--- config.mk ---
export PLATFORM = asap7
export DESIGN_NAME = cs_rr_scheduler
export DESIGN_NICKNAME = d
export VERILOG_FILES = /design/src/rtl/cs_rr_scheduler.sv
export SDC_FILE = /design/constraint.sdc
export NUM_CORES = 1
export LEC_CHECK = 0
export BUFFER_PORTS_ARGS = -buffer_cell BUFx2_ASAP7_75t_R
export CELL_PAD_IN_SITES_DETAIL_PLACEMENT = 0
export CELL_PAD_IN_SITES_GLOBAL_PLACEMENT = 1
export CORE_MARGIN = 1
export CORE_UTILIZATION = 50
export CORNER = TC
export DETAILED_ROUTE_END_ITERATION = 16
export PLACE_DENSITY_LB_ADDON = 0.25
export SYNTH_ARGS = -nofsm -noshare
export SYNTH_HDL_FRONTEND = slang
export SYNTH_SLANG_ARGS = --single-unit
--- constraint.sdc ---
# times in ps, capacitances in fF
create_clock -name clk_i -period 840 [get_ports clk_i]
set_input_delay 0 -clock clk_i [delete_from_list [all_inputs] [get_ports clk_i]]
set_output_delay 0 -clock clk_i [all_outputs]
set_load 1 [all_outputs]
--- src/rtl/cs_rr_scheduler.sv ---
// Round-robin scheduler driving a shared 74138-style decoder: SETUP, ACTIVE, RECOVER per grant.
// Outputs registered; select valid 1 cycle after request sampled, grant/enables 2 cycles after; no backpressure.
module cs_rr_scheduler #(
  parameter int TIMEOUT_CYCLES = 255
) (
  input  logic       clk_i,
  input  logic       rst_i,
  input  logic [7:0] req_i,
  input  logic       done_i,
  output logic       select_a_o,
  output logic       select_b_o,
  output logic       select_c_o,
  output logic       g1_en_o,
  output logic       g2a_en_n_o,
  output logic       g2b_en_n_o,
  output logic [7:0] grant_o,
  output logic       busy_o,
  output logic       timeout_o
);

  localparam int CW = $clog2(TIMEOUT_CYCLES + 1);
  localparam logic [CW-1:0] CNT_LAST = CW'(TIMEOUT_CYCLES - 1);

  typedef enum logic [1:0] {
    IDLE    = 2'd0,
    SETUP   = 2'd1,
    ACTIVE  = 2'd2,
    RECOVER = 2'd3
  } state_e;

  state_e        state_q, state_d;
  logic [2:0]    ptr_q, ptr_d;
  logic [2:0]    sel_q, sel_d;
  logic [CW-1:0] cnt_q, cnt_d;

  logic [2:0]    select_q, select_d;
  logic          en_q, en_d;
  logic [7:0]    grant_q, grant_d;
  logic          busy_q, busy_d;
  logic          timeout_q, timeout_d;

  logic          win_vld;
  logic [2:0]    win_idx;

  // Scan from the top offset down so the lowest offset from ptr is the last to stick.
  always_comb begin
    win_vld = 1'b0;
    win_idx = 3'd0;
    for (int i = 7; i >= 0; i--) begin
      if (req_i[ptr_q + 3'(i)]) begin
        win_vld = 1'b1;
        win_idx = ptr_q + 3'(i);
      end
    end
  end

  always_ff @(posedge clk_i) begin
    if (rst_i) begin
      state_q   <= IDLE;
      ptr_q     <= 3'd0;
      sel_q     <= 3'd0;
      cnt_q     <= '0;
      select_q  <= 3'd0;
      en_q      <= 1'b0;
      grant_q   <= 8'd0;
      busy_q    <= 1'b0;
      timeout_q <= 1'b0;
    end else begin
      state_q   <= state_d;
      ptr_q     <= ptr_d;
      sel_q     <= sel_d;
      cnt_q     <= cnt_d;
      select_q  <= select_d;
      en_q      <= en_d;
      grant_q   <= grant_d;
      busy_q    <= busy_d;
      timeout_q <= timeout_d;
    end
  end

  always_comb begin
    state_d = state_q;
    ptr_d   = ptr_q;
    sel_d   = sel_q;
    cnt_d   = cnt_q;
    case (state_q)
      IDLE, RECOVER: begin
        if (win_vld) begin
          state_d = SETUP;
          sel_d   = win_idx;
          ptr_d   = win_idx + 3'd1;
        end else begin
          state_d = IDLE;
        end
      end
      SETUP: begin
        state_d = ACTIVE;
        cnt_d   = '0;
      end
      ACTIVE: begin
        cnt_d = cnt_q + CW'(1);
        if (done_i || (cnt_q == CNT_LAST)) begin
          state_d = RECOVER;
        end
      end
      default: state_d = IDLE;
    endcase
  end

  // Output flops are loaded from the next state so they line up with the state register.
  always_comb begin
    select_d  = sel_d;
    en_d      = (state_d == ACTIVE);
    grant_d   = (state_d == ACTIVE) ? (8'd1 << sel_d) : 8'd0;
    busy_d    = (state_d != IDLE);
    timeout_d = (state_q == ACTIVE) && !done_i && (cnt_q == CNT_LAST);
  end

  assign select_a_o = select_q[0];
  assign select_b_o = select_q[1];
  assign select_c_o = select_q[2];
  assign g1_en_o    = en_q;
  assign g2a_en_n_o = ~en_q;
  assign g2b_en_n_o = ~en_q;
  assign grant_o    = grant_q;
  assign busy_o     = busy_q;
  assign timeout_o  = timeout_q;

endmodule

# Word-level counts from Yosys, hierarchy flattened

Cells that the tools add are included.

Multiplexer cells: 38
Add/sub/neg operators: 9
Reductions and logical operators: 10
Div/mod/pow operators: 0
Equal/unequal tests: 5
Multipliers: 0
Magnitude comparators: 8
Shift operators: 1
Bitwise gates (word level): 2

Operator list:

| cell                                                                         | count |
|---|---|
| 3-bit by 4-bit less-than comparator with 1-bit output, second input constant | 8 |
| 3-bit 2-to-1 mux                                                             | 10 |
| 1-bit binary-select mux with 3-bit select                                    | 8 |
| 1-bit 2-to-1 mux                                                             | 17 |
| 8-bit case mux with 2 select lines                                           | 1 |
| 3-bit adder, second input constant                                           | 4 |
| 8-bit by 1-bit adder with 8-bit output, second input constant                | 1 |
| 8-bit equality test, second input constant                                   | 1 |
| 1-bit by 3-bit << shifter with 8-bit output, first input constant            | 1 |
| 3-bit by 1-bit adder with 3-bit output, second input constant                | 2 |
| 3-bit by 2-bit adder with 3-bit output, second input constant                | 2 |
| 2-bit equality test, second input constant                                   | 3 |
| 2-bit case mux with 3 select lines                                           | 1 |
| 2-bit nonzero test                                                           | 2 |
| 2-bit OR reduction                                                           | 2 |
| 2-bit by 1-bit equality test with 1-bit output, second input constant        | 1 |
| 1-bit logical AND                                                            | 2 |
| 2-bit zero test                                                              | 1 |
| 2-bit 2-to-1 mux                                                             | 1 |
| 1-bit inverter                                                               | 2 |
| 2-bit AND reduction                                                          | 1 |
| 1-bit zero test                                                              | 1 |
| 1-bit logical OR                                                             | 1 |

Bits of input ports: 11
Flip-flop bits (word level): 27
Bits in latches: 0
Output and inout port bits: 16
Memories kept: 0
Bits in read-only memories: 0
RAM bits: 0

# Longest topological paths before layout

Gate-level depths: netlist of run 1.

Word-level depth: 16
Depth in mapped cells: 12

# Worst setup path before layout of run 1

Ideal clock, no wire load.

Path kind: reg-to-reg
Start: register ptr_q[0]
End: register grant_q[3], in the netlist grant_o[3]
Cell stages (with the launch flop): 11
Arrival time: 389.4 ps
Slack: 430.1 ps
Buffers on the path: 2
Path through: DFFHQNx1 -> BUFx2 -> AOI211x1 -> OR3x2 -> AND4x2 -> AND5x2 -> OR2x2 -> BUFx6f -> AND2x2 -> AO21x2 -> AND4x2

Longest elaborated chain between the ends: 16

RTL lines:

| element                                   | line   | text |
|---|---|---|
| from (decl)                               | 32     | `logic [2:0] ptr_q, ptr_d;` |
| from (signal assigned)                    | 70     | `ptr_q <= ptr_d;` |
| 3-bit adder                               | 50, 52 |  |
| 1-bit binary-select mux with 3-bit select | 50     | `if (req_i[ptr_q + 3'(i)]) begin` |
| 1-bit 2-to-1 mux (implied by the code)    | 50     |  |
| 1-bit 2-to-1 mux (8 in series)            | 50     |  |
| 1-bit 2-to-1 mux                          | 88     | `if (win_vld) begin` |
| 2-bit case mux with 3 select lines        | 86     | `case (state_q)` |
| 2-bit equality test                       | 114    | `grant_d = (state_d == ACTIVE) ? (8'd1 << sel_d) : 8'd0;` |
| 1-bit inverter (no source line)           | -      |  |
| 2-bit OR reduction (no source line)       | -      |  |
| to (signal assigned)                      | 75     | `grant_q <= grant_d;` |
| to (decl)                                 | 38     | `logic [7:0] grant_q, grant_d;` |

Parallel ways exist; a longest one is shown, timed or not. The select of a mux whose other input is x is not followed.
A chain may end at the register's enable or synchronous reset.

# Worst setup path after layout of run 1

Start: register ptr_q[0]
End: register grant_q[2], in the netlist grant_o[2]

Same word-level chain as after synthesis.

==> impl_metrics.py, run 1 <==
metrics = {
    "status": {
        "outcome": "finished, final reports clean",
    },
    "cts": {
        "clk-insertion-delay-late_ps": 52,
        "cts_tree": "built",
        "clockBufferDepth": 2,
        "root_buffer": "BUFx2",
        "clkTransAtPathRegs_ps": 48,
        "htreeDepth": 1,
        "cts_sinks": 27,
        "cts_made_buffers": 3,
        "cts_setup_buffers": 0,
    },
    "worst_hold_path": {
        "hp-class": "in -> reg",
        "min_path_cells": 5,
        "hp-start": "done_i",
        "worstHoldEndpoint": "state_q[0]$_SDFF_PP0_",
    },
    "logic_synthesis": {
        "seq_area_frac_synth": 0.251,
        "synth_common_cells": "INVx1 (32), DFFHQNx1 (27), NAND2x1 (26), OR3x1 (20), AND2x2 (19)",
        "ys_top_cells_by_area": "DFFHQNx1 (25%), NAND2x1 (7.2%), OR3x1 (5.6%), AND2x2 (5.3%), AOI21x1 (5.2%)",
        "yosys_warnings": 1,
        "yosysTopAreaCellShare": 0.251,
        "synthesis.nets": 270,
        "synth_area_per_cell_sq_um": 0.121,
        "synth_top_flop_cell": "DFFHQNx1",
        "yosys.area.top_type": "DFFHQNx1",
        "synth_async_sr_flop_share": 0,
        "synth_cell_type_count": 41,
        "netlist_area_sq_um": 31.4,
        "synth-seq-cells": 27,
        "yosysMostFrequentCell": "INVx1",
        "postSynthCellCount": 259,
    },
    "grt": {
        "overflow": 0,
        "grt_pass1_vias": 2118,
        "grt_usage": 0.0678,
        "grt_max_degree": 32,
        "grt_pass1_wl_um": 893,
    },
    "placement": {
        "gp_congestion": 0.541,
        "dp_hpwl_um": 420,
        "dp_worst_setup_slack_ps": 352,
        "dp.cells": 333,
        "portBuffers": 26,
    },
    "route": {
        "m3_length_um": 276,
        "wl_m2_um": 199,
        "wl_per_cell_um": 1.53,
        "drt-initial-drc-count": 57,
        "drt-total-wl_um": 524,
        "wl_m4_um": 35,
        "ant_nets": 0,
        "remaining_drc_errors": 0,
        "vias": 2208,
        "viasPerCell": 6.44,
        "drtPass1Iterations": 4,
    },
    "timing": {
        "finalSetupTns_ps": 0,
        "maxSlewHeadroom": 0.578,
        "grt_setup_unrepaired": "no",
        "setup_viol": 0,
        "fin_skew_ps": 5.15,
        "hold_ws_ps": 1.82,
        "drv_slew": 0,
        "hold_viol": 0,
        "setup_ws_ps": 349,
        "worst_pin_slew_ps": 135,
        "fin_crit_ps": 491,
        "max_clock_freq_mhz": 2040,
        "final_min_period_over_clock_period": 0.584,
    },
    "finish": {
        "fillers": 346,
        "diodes": 0,
        "fin_cells": 343,
        "fin_util": 0.568,
        "drive_gt1_frac": 0.372,
        "nets": 297,
        "area_growth_pct": 11.6,
    },
    "floorplan": {
        "die_area_sq_um": 98.5,
        "die_x_um": 9.92,
        "num_rows": 29,
        "die_h_um": 9.92,
        "ios": 27,
        "core-area_sq_um": 61.7,
        "start_util": 0.509,
    },
    "critical_path": {
        "timing.rr.start": "ptr_q[0]$_SDFFE_PP0P_",
        "criticalPathCategory": "reg -> reg",
        "cp_data_arrival_time_ps": 535,
        "end_kind": "flip-flop",
        "startpoint_type": "flip-flop",
        "worstPathRequired_ps": 884,
        "r2r_slack_ps": 349,
        "crit_fanout": 16,
        "r2r-end": "grant_o[2]$_SDFF_PP0_",
        "r2r_cells": 9,
    },
    "pwr": {
        "clkPwrFrac": 0.089,
        "combPwrFrac": 0.705,
        "seq_power_share": 0.206,
        "p_switching_uw": 142,
        "vdd_drop_max_mv": 1.94,
        "leakage_uw": 0.0279,
        "swShare": 0.461,
        "p_per_area_mw_per_mm2": 8790,
        "power.internal_uw": 166,
    },
    "run": {
        "maxCapViolations": 0,
    },
}
==> power by group through the flow <==
stage / clock (uW) / combinational [uW] / sequential, uW
2_1_floorplan: 0 / 209 / 60.9
3_3_place_gp: 0 / 217 / 65.5
3_5_place_dp: 0 / 216 / 65.5
4_1_cts: 27.7 / 217 / 63.6
5_1_grt: 28.5 / 227 / 64.3
6_report: 27.4 / 217 / 63.4
==> sequential cells by signal, indices dropped and copies added (netlist names) <==
name and flops:
state_q 2, timeout_o 1, g1_en_o 1, grant_o 8, cnt_q 8, ptr_q 3
busy_o 1, select_q 3
==> final cells by class <==
cell class,count,area (sq um),share of cell area
inverters,34,1.52,0.0433
repair buffers,33,2.42,0.0691
multi-input cells,187,20.9,0.596
well taps,58,1.69,0.0483
clock buffers,4,0.656,0.0187
flip-flops and latches,27,7.87,0.225
==> cell families (layout without fill, tap and decap cells) <==
logic type | Yosys count | count (layout) | share of synthesized area
buffers and inverters | 45 | 71 | 0.0841
DFF | 27 | 27 | 0.251
xor gates and xnor gates | 9 | 9 | 0.0460
and+or+nand+nor | 112 | 112 | 0.354
AOI/OAI and AO/OA | 66 | 66 | 0.265
==> what timing repair did <==
action / 4_1_cts / 5_1_grt
resized for setup: 0 / 0
hold buffers: 6 / 0
endpoints found under the hold margin: 12 / 0
==> worst max-delay path by stage <==
stage / startpoint / endpoint / slack (ps) / cells past startpoint
after global placement: ptr_q[0]$_SDFFE_PP0P_ / grant_o[3]$_SDFF_PP0_ / 357 / 9
after floorplan: ptr_q[0]$_SDFFE_PP0P_ / grant_o[3]$_SDFF_PP0_ / 430 / 10
after detailed placement: ptr_q[0]$_SDFFE_PP0P_ / grant_o[2]$_SDFF_PP0_ / 352 / 9
final: ptr_q[0]$_SDFFE_PP0P_ / grant_o[2]$_SDFF_PP0_ / 349 / 9
after CTS: ptr_q[0]$_SDFFE_PP0P_ / grant_o[2]$_SDFF_PP0_ / 350 / 9
after global routing: ptr_q[0]$_SDFFE_PP0P_ / grant_o[2]$_SDFF_PP0_ / 333 / 9
==> metal layers <==
metal / global-route usage / part of all wire / up-vias
M3: 0.156 / 0.53 / 84
M1: - / - / 951
M5: 0.0190 / 0.025 / 0
M6: 0 / 0 / 0
M4: 0.0112 / 0.067 / 14
M2: 0.138 / 0.38 / 1159
M7: 0 / 0 / -
==> through the flow <==
step / power, uW / cell area [sq um]
floorplan: 270 / 31.4
global placement: 282 / 33.9
detailed placement: 282 / 33.9
CTS: 308 / 35.0
global route: 320 / 35.0
finish: 308 / 35.0
==> placed cells by master, fill, tap and decap left out, drive strengths merged, types with 8 or more instances in the layout <==
cell type | synthesis | final
NOR2 | 12 | 12
DFFHQN | 27 | 27
OA211 | 13 | 13
AO21 | 10 | 10
AOI21 | 14 | 14
OR3 | 21 | 21
OA21 | 8 | 8
BUF | 11 | 37
INV | 34 | 34
NAND2 | 26 | 26
AND2 | 20 | 20
NOR3 | 9 | 9
==> critical path: stages (launching register included) <==
cell	delay [ps]
DFFHQNx1	115
INVx2	52
OA211x2	60
OR3x1	42
AND4x2	30
AND5x2	35
OR2x2	37
NAND2x1	15
OA31x2	48
AND4x2	42
(Power assumes the default switching activity.)
==> run 2, diff against run 1 <==
- ABC_AREA: not set -> 1
- CORE_UTILIZATION: 50 -> 45
- clock period: 840 -> 489 ps (I/O delays scaled with it)
==> impl_metrics.py, run 2 <==
metrics = {
    "logic_synthesis": {
        "synthAdderAreaFrac": 0,
        "yosys.area.top_type": "DFFHQNx1",
        "synth_async_sr_flop_share": 0,
        "synthesis.nets": 292,
        "seq_area_frac_synth": 0.254,
        "yosys_warnings": 1,
        "synth_xor_area_frac": 0.0310,
        "synth_top_flop_cell": "DFFHQNx1",
        "yosysMostFrequentCell": "INVx1",
        "synth_cell_type_count": 29,
        "netlist_area_sq_um": 31.1,
        "yosysTopAreaCellShare": 0.254,
        "yosys.area_share.simple": 0.335,
        "ys_top_cells_by_area": "DFFHQNx1 (25%), NOR2x1 (12%), OAI21x1 (11%), AOI21x1 (8.3%), INVx1 (7.2%)",
        "synth_common_cells": "INVx1 (51), NOR2x1 (44), OAI21x1 (30), DFFHQNx1 (27), NAND2x1 (23)",
        "synth_compound_area_frac": 0.279,
        "synth_area_per_cell_sq_um": 0.111,
        "synth_comb_area_leader": "simple AND/OR/NAND/NOR gates",
        "postSynthCellCount": 281,
        "synth-seq-cells": 27,
    },
    "floorplan": {
        "ios": 27,
        "core-area_sq_um": 66.9,
        "num_rows": 30,
        "start_util": 0.464,
        "die_h_um": 10.3,
        "die_x_um": 10.3,
        "die_area_sq_um": 106,
    },
    "placement": {
        "portBuffers": 26,
        "place_area_sq_um": 34.6,
        "dp_hpwl_um": 435,
        "gp_congestion": 0.526,
    },
    "finish": {
        "fillers": 391,
        "nets": 329,
        "final_cell_mix": "INVx1 (51), NOR2x1 (44), BUFx2 (36)",
        "diodes": 0,
        "design_area_sq_um": 35.8,
        "fin_util": 0.534,
        "drive_gt1_frac": 0.293,
        "area_growth_pct": 15.2,
        "mostFrequentLayoutCell": "INVx1",
    },
    "run": {
        "maxCapViolations": 0,
    },
    "grt": {
        "grt.busiest_layer": "M2",
        "grt_max_degree": 17,
        "m2_usage": 0.149,
        "overflow": 0,
        "grt_use_m3": 0.127,
        "grt_pass1_vias": 2135,
        "grt_usage": 0.0630,
        "grt_pass1_wl_um": 910,
        "gr-usage-m4": 0.0168,
    },
    "route": {
        "drtPass1Iterations": 3,
        "remaining_drc_errors": 0,
        "viasPerCell": 5.78,
        "drt-initial-drc-count": 26,
        "wl_per_cell_um": 1.38,
        "drt-total-wl_um": 521,
        "ant_nets": 0,
        "vias": 2178,
    },
    "timing": {
        "drv_slew": 0,
        "grt_setup_unrepaired": "no",
        "max_clock_freq_mhz": 2140,
        "fin_crit_ps": 468,
        "final_min_period_over_clock_period": 0.957,
        "maxSlewHeadroom": 0.696,
        "finalSetupTns_ps": 0,
        "hold_viol": 0,
        "setup_viol": 0,
        "fin_skew_ps": 4.55,
        "hold_ws_ps": 8.64,
        "worst_pin_slew_ps": 97.3,
    },
    "worst_hold_path": {
        "hp-class": "in -> reg",
    },
    "cts": {
        "clkTransAtPathRegs_ps": 47,
        "root_buffer": "BUFx2",
        "cts_tree": "built",
        "clk-insertion-delay-late_ps": 52,
        "cts_sinks": 27,
        "cts_made_buffers": 3,
        "cts_setup_buffers": 0,
        "clockBufferDepth": 2,
        "htreeDepth": 1,
    },
    "critical_path": {
        "slowest_delay_ps": 99,
        "criticalPathCategory": "reg -> reg",
        "crit_chain": "XNOR2x2 > OAI21x1 > AND2x2 > NOR2x2 > NOR2x2 > AND4x2 > AOI21x1 > INVx2 > NAND2x2 > NAND2x2 > NAND2x2 > NOR3x1",
        "cp_data_arrival_time_ps": 507,
        "startpoint_type": "flip-flop",
        "end_kind": "flip-flop",
        "crit_family": "simple AND/OR/NAND/NOR gates",
        "cpMostUsedCell": "NAND2x2",
        "worstPathRequired_ps": 528,
        "crit_buf_inv": 1,
        "crit_fanout": 10,
        "cp_slowest_cell": "DFFHQNx1",
    },
    "status": {
        "outcome": "finished, final reports clean",
    },
}
==> run 2: cell types whose count changed after synthesis, sizes merged, moves of 3 or more <==
cell and change:
OAI21 +26, OR4 -4, XNOR2 -5, INV +21
AOI211 -5, BUF -4, NOR2 +34, AND2 -3
OR3 -20, AOI21 +8, NOR3 -5, AND4 -4
OA211 -8
==> run 2: path summary, 6_finish.rpt <==
path / startpoint / end / slack (ps) / cells after the start
max: ptr_q[0]$_SDFFE_PP0P_ / grant_o[1]$_SDFF_PP0_ / 21 / 12
min: rst_i / select_q[2]$_SDFF_PP0_ / 9 / 5
max reg2reg: ptr_q[0]$_SDFFE_PP0P_ / grant_o[1]$_SDFF_PP0_ / 21 / 12
min reg2reg: cnt_q[0]$_SDFFE_PP0P_ / cnt_q[0]$_SDFFE_PP0P_ / 68 / 1
==> run 2: cell families after synthesis <==
group                  after synthesis
XOR/XNOR                             6
AND/OR/NAND/NOR                    109
buffers and inverters               62
AO/OA/AOI/OAI                       77
flip-flops                          27
==> run 2: worst reg2reg max path, stage by stage (launching register included) <==
cell	delay, ps
DFFHQNx1	99
XNOR2x2	71
OAI21x1	23
AND2x2	30
NOR2x2	15
NOR2x2	22
AND4x2	42
AOI21x1	36
INVx2	40
NAND2x2	19
NAND2x2	20
NAND2x2	19
NOR3x1	16
==> run 2: final cells by class <==
type | instances | area (sq um) | area share
Multi-Input combinational cell | 192 | 20.0 | 0.560
Inverter | 55 | 2.48 | 0.0693
Clock buffer | 4 | 0.656 | 0.0183
Tap cell | 60 | 1.75 | 0.0489
Sequential cell | 27 | 7.87 | 0.220
Timing Repair Buffer | 39 | 2.99 | 0.0836
==> run 2: metrics by stage <==
step / cells / setup WS, ps
final: 377 / 20.8
after global routing: 377 / 1.69
after CTS: 377 / 22.2
after detailed placement: 366 / 28.8
after global placement: 366 / 31.8
after floorplan: 281 / 73.2
==> run 2: per-layer routing <==
layer	wire (um)	part of all wire	up-vias
M7	0	0	-
M6	0	0	0
M5	11	0.021	0
M4	28	0.054	20
M3	249	0.48	70
M2	231	0.44	1132
M1	-	-	956
==> run 2: timing repair <==
action,CTS,global route
setup endpoints to repair,0,0
resized for setup,0,0
hold buffers,7,0
endpoints found under the hold margin,8,0
Power of run 2 is left out: the tool's default activity adds up to more than one toggle a clock period on the data nets, which glitch-free logic cannot reach.
